<file path="config.mk">
export PLATFORM = asap7
export DESIGN_NAME = tick_counter
export DESIGN_NICKNAME = d
export VERILOG_FILES = /design/src/rtl/tick_counter_pkg.sv /design/src/rtl/dec7seg.sv /design/src/rtl/tick_gen.sv /design/src/rtl/tick_counter.sv
export SDC_FILE = /design/constraint.sdc
export NUM_CORES = 1
export LEC_CHECK = 0
export BUFFER_PORTS_ARGS = -buffer_cell BUFx2_ASAP7_75t_R
export CORE_ASPECT_RATIO = 2
export CORE_UTILIZATION = 48
export CORNER = WC
export CTS_CLUSTER_DIAMETER = 15
export DETAILED_ROUTE_END_ITERATION = 6
export PLACE_DENSITY = 0.68
export RECOVER_POWER = 25
export SYNTH_ARGS = -nofsm -noshare
export SYNTH_HDL_FRONTEND = slang
export SYNTH_SLANG_ARGS = --single-unit
</file>
<file path="constraint.sdc">
# times in ps, capacitances in fF
create_clock -name clk -period 740 [get_ports clk]
set_input_delay 0 -clock clk [delete_from_list [all_inputs] [get_ports clk]]
set_output_delay 0 -clock clk [all_outputs]
set_load 3 [all_outputs]
</file>
<file path="src/rtl/tick_counter_pkg.sv">
// Shared types and helpers for tick_counter: divider sizing, limit values
// and packed-BCD increment/decrement/clamp on a full-width vector.
package tick_counter_pkg;

    localparam int unsigned MAX_DIGITS = 6;
    localparam int unsigned MAX_W      = 4 * MAX_DIGITS;

    typedef struct packed {
        logic             carry;
        logic [MAX_W-1:0] value;
    } bcd_res_t;

    // Returns 0 when the ratio is not a positive integer so the top can flag it.
    function automatic int unsigned calc_div(input int unsigned clk_hz,
                                             input int unsigned tick_hz);
        if (tick_hz == 0 || (clk_hz % tick_hz) != 0) begin
            return 0;
        end
        return clk_hz / tick_hz;
    endfunction

    function automatic logic [MAX_W-1:0] max_value(input int unsigned digits,
                                                   input int unsigned bcd);
        logic [MAX_W-1:0] v;
        v = '0;
        for (int unsigned i = 0; i < MAX_DIGITS; i++) begin
            if (i < digits) begin
                v[4*i +: 4] = (bcd != 0) ? 4'd9 : 4'hF;
            end
        end
        return v;
    endfunction

    function automatic bcd_res_t bcd_inc(input logic [MAX_W-1:0] v,
                                         input int unsigned digits);
        bcd_res_t r;
        logic     c;
        r.value = v;
        c       = 1'b1;
        for (int unsigned i = 0; i < MAX_DIGITS; i++) begin
            if (i < digits && c) begin
                if (v[4*i +: 4] == 4'd9) begin
                    r.value[4*i +: 4] = 4'd0;
                end else begin
                    r.value[4*i +: 4] = v[4*i +: 4] + 4'd1;
                    c = 1'b0;
                end
            end
        end
        r.carry = c;
        return r;
    endfunction

    function automatic bcd_res_t bcd_dec(input logic [MAX_W-1:0] v,
                                         input int unsigned digits);
        bcd_res_t r;
        logic     b;
        r.value = v;
        b       = 1'b1;
        for (int unsigned i = 0; i < MAX_DIGITS; i++) begin
            if (i < digits && b) begin
                if (v[4*i +: 4] == 4'd0) begin
                    r.value[4*i +: 4] = 4'd9;
                end else begin
                    r.value[4*i +: 4] = v[4*i +: 4] - 4'd1;
                    b = 1'b0;
                end
            end
        end
        r.carry = b;
        return r;
    endfunction

    function automatic logic [MAX_W-1:0] bcd_clamp(input logic [MAX_W-1:0] v,
                                                   input int unsigned digits);
        logic [MAX_W-1:0] r;
        r = v;
        for (int unsigned i = 0; i < MAX_DIGITS; i++) begin
            if (i < digits && v[4*i +: 4] > 4'd9) begin
                r[4*i +: 4] = 4'd9;
            end
        end
        return r;
    endfunction

endpackage

</file>
<file path="src/rtl/dec7seg.sv">
// Hex digit to active-low seven-segment pattern; bit 0 = segment a, bit 6 = g.
module dec7seg (
    input  logic [3:0] i_digit,
    output logic [6:0] o_seg
);

    always_comb begin
        o_seg = 7'b1111111;
        case (i_digit)
            4'h0: o_seg = 7'b1000000;
            4'h1: o_seg = 7'b1111001;
            4'h2: o_seg = 7'b0100100;
            4'h3: o_seg = 7'b0110000;
            4'h4: o_seg = 7'b0011001;
            4'h5: o_seg = 7'b0010010;
            4'h6: o_seg = 7'b0000010;
            4'h7: o_seg = 7'b1111000;
            4'h8: o_seg = 7'b0000000;
            4'h9: o_seg = 7'b0010000;
            4'hA: o_seg = 7'b0001000;
            4'hB: o_seg = 7'b0000011;
            4'hC: o_seg = 7'b1000110;
            4'hD: o_seg = 7'b0100001;
            4'hE: o_seg = 7'b0000110;
            4'hF: o_seg = 7'b0001110;
            default: o_seg = 7'b1111111;
        endcase
    end

endmodule

</file>
<file path="src/rtl/tick_gen.sv">
// Prescaler: free-running modulo-DIV phase counter with a registered
// one-cycle tick on the wrap.
module tick_gen #(
    parameter int unsigned DIV = 1
) (
    input  logic clk,
    input  logic reset,
    output logic tick
);

    localparam int unsigned     PW   = (DIV > 1) ? $clog2(DIV) : 1;
    localparam logic [PW-1:0]   LAST = PW'(DIV - 1);

    logic [PW-1:0] r_pcnt;
    logic          r_tick;

    always_ff @(posedge clk) begin
        if (reset) begin
            r_pcnt <= '0;
            r_tick <= 1'b0;
        end else begin
            r_tick <= (r_pcnt == LAST);
            r_pcnt <= (r_pcnt == LAST) ? '0 : r_pcnt + PW'(1);
        end
    end

    assign tick = r_tick;

endmodule

</file>
<file path="src/rtl/tick_counter.sv">
// Prescaled display counter: binary or BCD, up/down, loadable, wrap or
// saturate, with per-digit seven-segment outputs.
module tick_counter
    import tick_counter_pkg::*;
#(
    parameter int unsigned CLK_HZ   = 50_000_000,
    parameter int unsigned TICK_HZ  = 1,
    parameter int unsigned DIGITS   = 2,
    parameter int unsigned BCD      = 0,
    parameter int unsigned SATURATE = 0
) (
    input  logic                  clk,
    input  logic                  reset,
    input  logic                  en,
    input  logic                  up,
    input  logic                  load,
    input  logic [4*DIGITS-1:0]   load_val,
    output logic [4*DIGITS-1:0]   count,
    output logic                  tick,
    output logic                  limit,
    output logic [7*DIGITS-1:0]   hex
);

    localparam int unsigned  DIV = calc_div(CLK_HZ, TICK_HZ);
    localparam int unsigned  W   = 4 * DIGITS;
    localparam logic [W-1:0] MAX = W'(max_value(DIGITS, BCD));

    if (DIV == 0) begin : g_bad_div
        $error("tick_counter: CLK_HZ/TICK_HZ must be a positive integer");
    end
    if (DIGITS < 1 || DIGITS > MAX_DIGITS) begin : g_bad_digits
        $error("tick_counter: DIGITS must be in 1..6");
    end

    logic         w_tick;
    logic         w_step;
    logic [W-1:0] w_next;
    logic         w_limit;
    logic [W-1:0] r_count;
    logic         r_limit;

    tick_gen #(.DIV(DIV)) u_tick_gen (
        .clk   (clk),
        .reset (reset),
        .tick  (w_tick)
    );

    assign w_step = w_tick & en & ~load;

    // Next count: load beats step; boundary steps wrap or hold and flag limit.
    always_comb begin
        w_next  = r_count;
        w_limit = 1'b0;
        if (load) begin
            w_next = (BCD != 0) ? W'(bcd_clamp(MAX_W'(load_val), DIGITS)) : load_val;
        end else if (w_step) begin
            if (up) begin
                if (r_count == MAX) begin
                    w_limit = 1'b1;
                    w_next  = (SATURATE != 0) ? MAX : '0;
                end else begin
                    w_next = (BCD != 0) ? W'(bcd_inc(MAX_W'(r_count), DIGITS))
                                        : r_count + W'(1);
                end
            end else begin
                if (r_count == '0) begin
                    w_limit = 1'b1;
                    w_next  = (SATURATE != 0) ? '0 : MAX;
                end else begin
                    w_next = (BCD != 0) ? W'(bcd_dec(MAX_W'(r_count), DIGITS))
                                        : r_count - W'(1);
                end
            end
        end
    end

    always_ff @(posedge clk) begin
        if (reset) begin
            r_count <= '0;
            r_limit <= 1'b0;
        end else begin
            r_count <= w_next;
            r_limit <= w_limit;
        end
    end

    for (genvar i = 0; i < DIGITS; i++) begin : g_seg
        dec7seg u_dec (
            .i_digit (r_count[4*i +: 4]),
            .o_seg   (hex[7*i +: 7])
        );
    end

    assign count = r_count;
    assign tick  = w_tick;
    assign limit = r_limit;

endmodule

</file>
==> After elaboration in Yosys (flattened, before gate mapping) <==
Memory sizes are Yosys's and may differ from the RTL's. A register that Yosys moved wholly into a read port is not among the register bits.
Cells that the tools add are included.
{ "classes": {"div": 0, "n_shift": 0, "n_reduce_logical": 4, "n_eq_ne": 2, "n_mul": 0, "bitwise_logic": 4, "magnitude_cmp": 0, "addsub": 3, "mux": 12} }
{ "op_table": {"columns": ["operator", "count"], "rows": [
  ["$mux 8", 5],
  ["$add 26x1->26 const B", 1],
  ["$eq 26x26->1 const B", 1],
  ["$mux 4", 4],
  ["$add 8x1->8 const B", 1],
  ["$eq 8x8->1 const B", 1],
  ["$logic_not 8->1", 1],
  ["$sub 8x1->8 const B", 1],
  ["$mux 1", 3],
  ["$reduce_or 3->1", 1],
  ["$and 1x1->1", 2],
  ["$not 1->1", 2],
  ["$reduce_bool 2->1", 1],
  ["$reduce_or 2->1", 1]
]} }
{ "totals": {"latchBits": 0, "word_cells": 31, "romBits": 224, "regBits": 36, "ramBits": 0, "mem_count": 2, "input_bits": 13, "out_inout_bits": 24} }
{ "memory_table": {"columns": ["memory", "depth", "width", "read_ports", "rd_clocked_by_memory_dff", "wr", "line_no", "rtl"], "rows": [
  ["(no name shown)", 16, 7, 1, 1, 0, "dec7seg.sv:9", "case (i_digit)"],
  ["(no name shown)", 16, 7, 1, 1, 0, "dec7seg.sv:9", null]
]} }

==> Longest topological paths before layout <==
Gate-level depths: netlist (run 1).
{ "depth": {"ltp_word": 7, "depth_mapped": 10, "ltp_nobuf": 8} }

==> Modules after synthesis <==
From an unflattened synthesis (run 1), not the netlist that was laid out.
{ "hier_totals": {"cells_unflattened": 291, "area_unflattened_um2": 35.925} }
{ "by_module_without_submodules": {"columns": ["mod", "cells_per_inst", "n_inst", "area_per_inst_um2", "seq_area_each_um2"], "rows": [
  ["tick_gen", 129, 1, 17.977, 7.873],
  ["tick_counter", 90, 1, 10.425, 2.624],
  ["dec7seg", 36, 2, 3.762, 0.000]
]} }

==> Worst setup path after synthesis (run 1) <==
OpenSTA, ideal clock, no wires.
{ "synth_timing": {"kind": "reg-to-reg", "start": "register u_tick_gen.r_pcnt[0]", "end": "register u_tick_gen.r_pcnt[23]", "synth_period_minus_slack_ps": 585.1, "path_buffers": 2, "required_time_ps": 713.2, "arrival_ps": 558.3, "setup_ps": 26.8, "slack_ps": 154.9, "stages_incl_launch_ff": 10, "path_cell_list": "DFFHQNx1 OR5x2 OR5x1 BUFx6f OR3x2 OR3x1 OR2x2 OAI21x1 OA211x2 BUFx6f"} }
{ "synth_between": {"elab_chain_len": 2, "elab_cells_between_ends": 3, "cone_classes": "1 x add/sub; 1 x eq/ne; 1 x reduce/logical"} }
{ "synth_lines": {"columns": ["element", "line_no", "rtl"], "rows": [
  ["start: declaration", "tick_gen.sv:14", "logic [PW-1:0] r_pcnt;"],
  ["start signal: assignment", "tick_gen.sv:23", "r_pcnt <= (r_pcnt == LAST) ? '0 : r_pcnt + PW'(1);"],
  ["parallel branches: the longest is 2 deep, another holds $add 26x1->26", null, null]
]} }
Parallel ways; which one is timed is not known.
A chain may end at the register's enable or synchronous reset.

==> Worst setup path after layout (run 1) <==
{ "layout_timing": {"start": "register u_tick_gen.r_pcnt[0]", "end": "register u_tick_gen.r_pcnt[22]"} }
Same word-level chain as after synthesis.

==> results of run 1 <==
==> layer usage <==
layer | up-vias | GRT usage (%)
M7 | - | 0
M6 | 0 | 0
M5 | 0 | 3.15
M4 | 29 | 1.97
M3 | 116 | 19.1
M2 | 1552 | 11.4
M1 | 1245 | -
==> where the power goes <==
group          switching [uW]  total [uW]  internal, uW
sequential               2.21        68.2          65.8
combinational            15.0        27.9          12.5
clock                    22.0        37.8          15.7
==> cell type report <==
type                    count  area [sq um]
fillers                   481          37.8
multi-input cells         232          24.4
flip-flops and latches     50          14.6
repair buffers             44          3.21
well taps                  96          2.80
inverters                  34          1.50
clock buffers               6         0.714
clock inverters             2         0.437
==> state kept, by name (all words and copies together), names as in the netlist <==
name	flops
count	8
g_seg.u_dec.o_seg	14
limit	1
u_tick_gen.r_pcnt	26
u_tick_gen.tick	1
==> worst max-delay path: cells and delay by family (launching register included) <==
kind	cells	cell delay (ps)
xor gates and xnor gates	1	51
DFF	1	111
and+or+nand+nor	6	435
==> kinds of logic after synthesis <==
kind of cell	synth area share, %
AND/OR/NAND/NOR	35.7
AO/OA/AOI/OAI	17.9
buffers and inverters	7.80
flip-flops	34.5
XOR/XNOR	3.42
adder cells (fa/ha/maj)	0.621
==> through the flow <==
step,area [sq um],instances
floorplan,42.2,338
finish,47.6,464
detailed placement,45.9,449
CTS,47.5,463
global placement,45.9,449
global route,47.6,464
==> final timing paths <==
check,startpoint,endpoint,slack [ps],cells past startpoint
min,reset,g_seg[1].u_dec.o_seg[1],8,4
max reg2reg,u_tick_gen.r_pcnt[0],u_tick_gen.r_pcnt[22],122,7
max,u_tick_gen.r_pcnt[0],u_tick_gen.r_pcnt[22],122,7
min reg2reg,u_tick_gen.r_pcnt[4],u_tick_gen.r_pcnt[4],98,2
==> layout by cell type, fill, tap and decap left out, drive strengths merged <==
cell type / n
AO21: 13
NOR2: 9
DFFHQN: 50
AO22: 1
XOR2: 6
AND3: 32
AO221: 3
OAI22: 1
OR4: 6
AND2: 29
AND5: 4
AND4: 11
BUF: 50
AO32: 3
OR5: 10
OAI21: 12
OR3: 16
NAND3: 2
OR2: 8
NAND2: 23
CKINVDC: 1
OA211: 9
OA21: 11
MAJ: 2
AOI211: 4
AOI221: 2
INV: 35
NOR3: 6
XNOR2: 3
AOI21: 6
==> repair_timing <==
| action | in CTS | in global routing |
|---|---|---|
| gates resized for setup | 0 | 0 |
| hold endpoints to repair | 10 | 1 |
| hold buffers | 6 | 1 |
==> impl_metrics.py, run 1 <==
metrics = {
    "yosys": {
        "synthDistinctLibCells": 36,
        "seq_area_frac_synth_pct": 34.5,
        "yosysWarningCount": 1,
        "asyncSetResetFlopFracSynth_pct": 0,
        "synth_top_cells_by_area": "DFFHQNx1_ASAP7_75t_R (35%), AND3x1_ASAP7_75t_R (6.6%), AND2x2_ASAP7_75t_R (6.0%)",
        "post_synth_net_total": 351,
        "postSynthRegisterBits": 50,
        "synth_cells": 338,
        "synth_commonest_cells": "DFFHQNx1_ASAP7_75t_R (50), INVx1_ASAP7_75t_R (33), AND3x1_ASAP7_75t_R (32)",
        "netlist.top_cell.by_area": "DFFHQNx1_ASAP7_75t_R",
        "synth_most_common_cell": "DFFHQNx1_ASAP7_75t_R",
        "synth.cell_area_sq_um": 42.2,
        "synthDominantCellAreaShare_pct": 34.5,
        "postSynth.topFlopCell": "DFFHQNx1_ASAP7_75t_R",
        "syn_avg_cell_area_sq_um": 0.125,
    },
    "setup_path": {
        "critical_path.slowest_cell": "OR5x1_ASAP7_75t_R",
        "critical_path.startpoint_type": "flip-flop",
        "critPathCaptureType": "flip-flop",
        "crit_arrival_ps": 685,
        "path_cells": "OR5x2 -> OR5x1 -> OR3x2 -> OR3x1 -> OR2x2 -> XOR2x2 -> AND2x2",
        "critical_path.max_fanout": 9,
        "path_class": "reg -> reg",
        "cp.required_ps": 807,
        "worst_path_largest_cell_delay_ps": 117,
    },
    "layout": {
        "area_delta_synth_final_pct": 12.7,
        "finish.utilization_pct": 55.8,
        "nets": 380,
        "insertedDiodeCount": 0,
        "post_route_cells_drive_above_1_share_pct": 34.2,
    },
    "timing": {
        "fin_crit_sh_pct": 83.5,
        "period_minus_slack_ps": 618,
        "unrepaired_setup_endpoints_after_global_routing": "no",
        "maxClockFrequency_ghz": 1.62,
        "final.setup.tns_ps": 0,
        "fin_worst_hold_slack_ps": 8.39,
        "slew_headroom_pct": 49.5,
        "final_setup_violation_count": 0,
        "tightestPinTransition_ps": 162,
        "clock-skew-final_ps": 6.97,
        "fin_ws_ps": 122,
        "final-max-slew-violation-count": 0,
        "final_hold_viol_count": 0,
    },
    "place": {
        "dp_hpwl_um": 603,
        "placement.io_buffers": 36,
        "dp_worst_setup_slack_ps": 128,
        "finalWeightedCongestion": 0.589,
    },
    "power": {
        "ir_worst_vdd_v": 0.000878,
        "static-leakage-power_uw": 0.553,
        "cellPowerDensity_mw_per_mm2": 2810,
        "finalPower_uw": 134,
    },
    "clock_network": {
        "cts.clk_slew.worst_paths_ps": 47,
        "tritoncts": "done",
        "clock_latency_ps": 87,
        "clock_sink_count": 50,
        "post-cts-setup-buffers": 0,
        "clock-root-buffer": "BUFx4_ASAP7_75t_R",
        "numCtsBuffers": 5,
        "clockBufferDepth": 2,
        "h_tree_depth": 2,
    },
    "drt": {
        "drc_errors": 0,
        "route.layer.m2.wl_um": 238,
        "topRoutingLayerUsed": "M5",
        "drtAntennaViolNets": 0,
        "detail_route.vias_per_cell": 6.34,
        "drt-pass1-iter-count": 4,
        "routed_wire_length_per_instance_um": 1.67,
        "m3_wirelength_um": 465,
        "drt_iter0_markers": 56,
        "routed-via-count": 2942,
        "finalWirelength_um": 775,
        "detailroute.wirelength.m4_um": 42,
    },
    "die": {
        "die_area_sq_um": 132,
        "number_of_primary_i_o_pins": 37,
        "initial_utilization_pct": 49.5,
        "core.rowCount": 48,
        "placeable_core_area_sq_um": 85.4,
        "height_of_the_die_um": 15.3,
        "chip_width_um": 8.63,
    },
    "min_path": {
        "hold_wc_path_type": "in -> reg",
    },
    "grt": {
        "number_of_global_route_vias_before_repair": 2941,
        "grtUsageTotal_pct": 7.46,
        "grt_pass1_wl_mm": 1.26,
        "grt_remaining_overflow": 0,
        "grt_start_max_net_pins": 26,
    },
    "run": {
        "cap_violations": 0,
    },
    "outcome": {
        "status": "completed",
    },
}
Note: power is estimated with default switching activity, not from simulation.
==> run 2: changes to the inputs <==
- ABC_AREA: unset -> 1
- PLACE_DENSITY: 0.68 -> 0.7
- clock period: 740 -> 510 ps (I/O delays scaled with it)
==> impl_metrics.py, run 2 <==
metrics = {
    "layout": {
        "insertedDiodeCount": 0,
        "largest_register_ffs": 26,
        "post_route_cells_drive_above_1_share_pct": 30.2,
        "layout.cells.most_common": "INVx1_ASAP7_75t_R",
        "finish.utilization_pct": 55.8,
        "final_cell_mix": "INVx1_ASAP7_75t_R (54), BUFx2_ASAP7_75t_R (53), DFFHQNx1_ASAP7_75t_R (48), NAND2x1_ASAP7_75t_R (42), NOR2x1_ASAP7_75t_R (42)",
        "top_register": "u_tick_gen.r_pcnt",
        "area_delta_synth_final_pct": 14.0,
        "nets": 446,
        "final_cell_area_sq_um": 52.6,
        "final.fill_count": 524,
    },
    "drt": {
        "drt-pass1-iter-count": 2,
        "detail_route.vias_per_cell": 5.54,
        "finalWirelength_um": 738,
        "drt_iter0_markers": 25,
        "routed_wire_length_per_instance_um": 1.38,
        "drc_errors": 0,
        "drtAntennaViolNets": 0,
        "routed-via-count": 2971,
    },
    "die": {
        "die_area_sq_um": 142,
        "chip_width_um": 8.94,
        "height_of_the_die_um": 15.9,
        "core.rowCount": 51,
        "number_of_primary_i_o_pins": 37,
        "initial_utilization_pct": 48.9,
        "placeable_core_area_sq_um": 94.4,
    },
    "place": {
        "placement.io_buffers": 36,
        "dp_hpwl_um": 592,
        "finalWeightedCongestion": 0.523,
        "place_area_sq_um": 50.4,
    },
    "grt": {
        "grtUsageTotal_pct": 6.87,
        "grt_pass1_wl_mm": 1.26,
        "number_of_global_route_vias_before_repair": 2964,
        "grt_start_max_net_pins": 16,
        "grt_remaining_overflow": 0,
    },
    "min_path": {
        "min_delay_path_depth": 6,
        "worst_hold_path.endpoint": "g_seg[0].u_dec.o_seg[6]",
        "min_from": "load_val[1]",
        "hold_wc_path_type": "in -> reg",
    },
    "yosys": {
        "synth_top_cells_by_area": "DFFHQNx1_ASAP7_75t_R (32%), NAND2x1_ASAP7_75t_R (8.0%), NOR2x1_ASAP7_75t_R (8.0%)",
        "postSynthRegisterBits": 50,
        "synth_cells": 383,
        "post_synth_net_total": 396,
        "synth.cell_area_sq_um": 46.2,
        "yosysWarningCount": 1,
        "combinational_family_with_the_most_area_after_synthesis": "simple AND/OR/NAND/NOR gates",
        "synth_commonest_cells": "INVx1_ASAP7_75t_R (53), DFFHQNx1_ASAP7_75t_R (50), NAND2x1_ASAP7_75t_R (42), NOR2x1_ASAP7_75t_R (42), OAI21x1_ASAP7_75t_R (31)",
        "synthAdderAreaFrac_pct": 0,
        "seq_area_frac_synth_pct": 31.6,
        "synthDistinctLibCells": 33,
        "compound_gate_portion_of_the_synthesized_area_pct": 20.4,
        "synth_most_common_cell": "INVx1_ASAP7_75t_R",
        "synth-simple-area-share_pct": 33.1,
        "syn_avg_cell_area_sq_um": 0.121,
        "asyncSetResetFlopFracSynth_pct": 0,
        "netlist.top_cell.by_area": "DFFHQNx1_ASAP7_75t_R",
        "synth_xor_xnor_area_share_pct": 2.46,
        "synthDominantCellAreaShare_pct": 31.6,
        "postSynth.topFlopCell": "DFFHQNx1_ASAP7_75t_R",
    },
    "power": {
        "power.share.clock_pct": 32.6,
        "power.sequential.fraction_pct": 47.0,
        "static-leakage-power_uw": 0.606,
        "net-switching-power_uw": 58.1,
        "power.share.combinational_pct": 20.4,
        "internal_power_component_uw": 150,
        "switching_share_pct": 27.9,
        "ir_worst_vdd_v": 0.00142,
        "cellPowerDensity_mw_per_mm2": 3960,
    },
    "setup_path": {
        "reg2reg_setup_slack_ps": 22,
        "critical_path.startpoint": "count[4]",
        "cp.required_ps": 577,
        "path_class": "reg -> reg",
        "critical_path.startpoint_type": "flip-flop",
        "timing.reg2reg.worst_path_depth": 11,
        "rr_startpoint": "count[4]",
        "critical_path.max_fanout": 7,
        "worst_r2r_dst": "g_seg[1].u_dec.o_seg[3]",
        "critPathCaptureType": "flip-flop",
        "crit_arrival_ps": 555,
    },
    "timing": {
        "fin_crit_sh_pct": 95.7,
        "slew_headroom_pct": 63.1,
        "final_setup_violation_count": 0,
        "final-max-slew-violation-count": 0,
        "final_hold_viol_count": 0,
        "maxClockFrequency_ghz": 2.05,
        "clock-skew-final_ps": 5.88,
        "tightestPinTransition_ps": 118,
        "final.setup.tns_ps": 0,
        "period_minus_slack_ps": 488,
        "unrepaired_setup_endpoints_after_global_routing": "no",
    },
    "clock_network": {
        "tritoncts": "done",
        "cts.clk_slew.worst_paths_ps": 41,
        "clock_latency_ps": 85,
        "clockBufferDepth": 2,
        "h_tree_depth": 2,
        "clock-root-buffer": "BUFx4_ASAP7_75t_R",
        "clock_sink_count": 50,
        "numCtsBuffers": 5,
    },
    "run": {
        "cap_violations": 0,
    },
    "outcome": {
        "status": "completed",
    },
}
[run 2: changes by cell type after synthesis, sizes merged, moves of 10 or more]
cell and change:
AND2 -20, AOI21 +19, INV +40, NAND2 +28
NOR2 +40, OAI21 +19, OR5 -10
[run 2: final cells by class]
cell class                 count  area (sq um)  share of cell area [%]
sequential                    50          14.6                    27.7
inverter                      74          3.65                    6.92
tap                          102          2.97                    5.65
timing repair buffer          56          4.30                    8.17
clock buffer                   8          1.27                    2.41
multi-input combinational    246          25.9                    49.1
[run 2: cells by family (layout without fill, tap and decap cells)]
family                    count (synthesis)  count (layout)
AOI/OAI and AO/OA                        84              84
xor gates and xnor gates                  7               7
buffers and inverters                    87             138
DFF                                      50              50
and+or+nand+nor                         155             155
[run 2: power by group through the flow]
stage          registers [uW]  clock network (uW)  logic [uW]
2_1_floorplan             101                   0        36.9
3_5_place_dp              102                   0        41.1
5_1_grt                  98.2                71.3        45.0
4_1_cts                  98.2                68.9        42.2
6_report                 98.1                68.0        42.5
3_3_place_gp              102                   0        41.2
[run 2: per-stage QoR]
stage          worst slack, ps  instances  hold WS [ps]  total power, uW
3_3_place_gp              21.8        517          74.4              143
2_1_floorplan             70.2        383          43.1              138
6_report                  22.0        536          2.82              209
3_5_place_dp              22.0        517          72.8              143
5_1_grt                  0.402        536          4.93              214
4_1_cts                   18.1        534          1.93              209
[run 2: worst max-delay path, stage by stage, from the launching register on]
cell and delay (ps):
DFFHQNx1_ASAP7_75t_R 129, NOR2x1_ASAP7_75t_R 51, NAND2x2_ASAP7_75t_R 29, OAI21x1_ASAP7_75t_R 23, NAND2x2_ASAP7_75t_R 27, AND2x2_ASAP7_75t_R 34, NOR2x1_ASAP7_75t_R 17, OAI21x1_ASAP7_75t_R 61
INVx3_ASAP7_75t_R 33, NOR2x2_ASAP7_75t_R 23, AOI21x1_ASAP7_75t_R 18, NAND2x1_ASAP7_75t_R 22
[run 2: layer usage]
metal | wire length [um] | vias to the layer above | track usage (%)
M1 | - | 1298 | -
M6 | 0 | 0 | 0
M4 | 43 | 20 | 2.31
M3 | 371 | 84 | 14.4
M2 | 305 | 1569 | 15.1
M7 | 0 | - | 0
M5 | 18 | 0 | 1.60
[run 2: how the worst max path moves through the flow]
stage / to / slack (ps)
after floorplan: u_tick_gen.r_pcnt[23] / 70
after global placement: g_seg[1].u_dec.o_seg[5] / 22
after detailed placement: g_seg[0].u_dec.o_seg[3] / 22
after CTS: g_seg[1].u_dec.o_seg[3] / 18
after global routing: g_seg[1].u_dec.o_seg[3] / 0.4
final: g_seg[1].u_dec.o_seg[3] / 22
[run 2: timing repair]
action | CTS | global route
hold buffers | 9 | 0
endpoints found under the setup margin | 0 | 4
setup buffers | 0 | 2
hold endpoints to repair | 9 | 0
gates resized for setup | 0 | 2
==> run 3: changes to the inputs <==
- CORE_ASPECT_RATIO: 2 -> 1.75
==> impl_metrics.py, run 3 (synthesis gave the netlist of run 2 again) <==
metrics = {
    "drt": {
        "drt-pass1-iter-count": 4,
        "drc_errors": 0,
        "detail_route.vias_per_cell": 5.72,
        "drt_iter0_markers": 23,
        "routed_wire_length_per_instance_um": 1.49,
        "drtAntennaViolNets": 0,
        "finalWirelength_um": 786,
        "routed-via-count": 3026,
    },
    "setup_path": {
        "critPathCaptureType": "flip-flop",
        "worstPathBufferInverterCount": 2,
        "cp.required_ps": 576,
        "path_cells": "BUFx2 -> INVx2 -> NAND2x1 -> OAI21x1 -> OAI21x1 -> OAI21x1 -> AOI21x1 -> NAND2x2 -> NOR2x1 -> NOR2x1 -> AOI21x1",
        "critical_path.max_fanout": 6,
        "critical_path.slowest_cell": "DFFHQNx1_ASAP7_75t_R",
        "crit_arrival_ps": 558,
        "worst_path_largest_cell_delay_ps": 108,
        "crit_top_cell": "OAI21x1_ASAP7_75t_R",
        "critical_path.startpoint_type": "flip-flop",
        "path_class": "reg -> reg",
        "cell_type_group_with_the_largest_total_delay_on_the_critical_path": "compound AO/OA/AOI/OAI gates",
    },
    "timing": {
        "tightestPinTransition_ps": 121,
        "fin_crit_sh_pct": 96.4,
        "slew_headroom_pct": 62.2,
        "clock-skew-final_ps": 6.07,
        "final_setup_violation_count": 0,
        "period_minus_slack_ps": 492,
        "unrepaired_setup_endpoints_after_global_routing": "no",
        "final-max-slew-violation-count": 0,
        "final.setup.tns_ps": 0,
        "maxClockFrequency_ghz": 2.03,
        "final_hold_viol_count": 0,
    },
    "outcome": {
        "status": "completed",
    },
    "clock_network": {
        "cts.clk_slew.worst_paths_ps": 45,
        "numCtsBuffers": 5,
        "clock_sink_count": 50,
        "clockBufferDepth": 2,
        "h_tree_depth": 2,
        "clock_latency_ps": 85,
        "clock-root-buffer": "BUFx4_ASAP7_75t_R",
        "tritoncts": "done",
    },
    "grt": {
        "grt_pass1_wl_mm": 1.34,
        "grt_start_max_net_pins": 17,
        "grt_remaining_overflow": 0,
        "grtUsageTotal_pct": 7.31,
        "number_of_global_route_vias_before_repair": 3123,
    },
    "place": {
        "placement.io_buffers": 36,
        "place_area_sq_um": 50.3,
        "dp_hpwl_um": 658,
        "finalWeightedCongestion": 0.614,
    },
    "layout": {
        "final_cell_mix": "INVx1_ASAP7_75t_R (54), BUFx2_ASAP7_75t_R (54), DFFHQNx1_ASAP7_75t_R (50), NAND2x1_ASAP7_75t_R (42), NOR2x1_ASAP7_75t_R (42)",
        "top_register": "u_tick_gen.r_pcnt",
        "nets": 447,
        "final.fill_count": 516,
        "area_delta_synth_final_pct": 12.5,
        "insertedDiodeCount": 0,
        "final_cell_area_sq_um": 51.9,
        "largest_register_ffs": 26,
        "post_route_cells_drive_above_1_share_pct": 29.9,
    },
    "power": {
        "cellPowerDensity_mw_per_mm2": 3610,
        "static-leakage-power_uw": 0.592,
        "ir_worst_vdd_v": 0.00155,
        "finalPower_uw": 188,
    },
    "die": {
        "chip_width_um": 9.42,
        "die_area_sq_um": 141,
        "placeable_core_area_sq_um": 93.2,
        "number_of_primary_i_o_pins": 37,
        "core.rowCount": 47,
        "initial_utilization_pct": 49.6,
        "height_of_the_die_um": 15.0,
    },
    "min_path": {
        "hold_wc_path_type": "in -> reg",
    },
    "run": {
        "cap_violations": 0,
    },
}
[run 3: cell types whose count changed in the layout (fill, tap and decap cells not counted)]
cell	change
INVx5_ASAP7_75t_R	+1
BUFx24_ASAP7_75t_R	-1
INVx3_ASAP7_75t_R	+2
DFFHQNx2_ASAP7_75t_R	-2
BUFx10_ASAP7_75t_R	-1
BUFx2_ASAP7_75t_R	+1
DFFHQNx1_ASAP7_75t_R	+2
BUFx4f_ASAP7_75t_R	-1
[run 3: worst paths after layout]
| check | from | end | slack, ps | cells after the start |
|---|---|---|---|---|
| min reg2reg | count[7] | limit | 95 | 1 |
| max | count[2] | g_seg[1].u_dec.o_seg[5] | 18 | 11 |
| min | up | count[5] | 2 | 4 |
| max reg2reg | count[2] | g_seg[1].u_dec.o_seg[5] | 18 | 11 |
[run 3: metrics by stage]
step           setup WS [ps]  instances  hold WS, ps  utilization [%]
2_1_floorplan           70.2        383         43.1                -
3_3_place_gp            13.7        510         72.1             54.0
3_5_place_dp            10.3        510         71.9             54.0
4_1_cts                 4.43        527        0.384             55.5
5_1_grt                0.773        529         3.05             55.7
6_report                18.2        529         1.94             55.7
[run 3: where the power goes]
group | internal [uW] | switching, uW | total (uW)
Sequential | 95.3 | 2.29 | 97.7
Combinational | 16.3 | 26.7 | 43.4
Clock | 16.3 | 30.4 | 46.7
[run 3: cell type report]
type,instances,area (sq um),share of cell area (%)
timing repair buffer,57,4.37,8.42
multi-input combinational,246,25.9,49.8
clock buffer,5,0.510,0.982
tap,94,2.74,5.28
sequential,50,14.6,28.1
inverter,74,3.65,7.02
clock inverter,3,0.248,0.477
[run 3: per-layer routing]
| metal | global-route usage (%) | part of all wire (%) | vias up | wire (um) |
|---|---|---|---|---|
| M1 | - | - | 1301 | - |
| M2 | 12.5 | 32 | 1593 | 249 |
| M3 | 17.6 | 59 | 98 | 466 |
| M4 | 1.64 | 4.7 | 34 | 37 |
| M5 | 3.07 | 4.2 | 0 | 33 |
| M6 | 0 | 0 | 0 | 0 |
| M7 | 0 | 0 | - | 0 |
[run 3: tightest hold or removal path: stages]
cell and delay (ps):
BUFx2_ASAP7_75t_R 42, AOI21x1_ASAP7_75t_R 23, OAI21x1_ASAP7_75t_R 21, AOI21x1_ASAP7_75t_R 25
[run 3: timing repair]
| item | in CTS | in global routing |
|---|---|---|
| hold buffers | 9 | 0 |
| setup buffers | 0 | 2 |
| hold endpoints to repair | 13 | 0 |
| setup endpoints to repair | 0 | 5 |
| resized for setup | 0 | 0 |
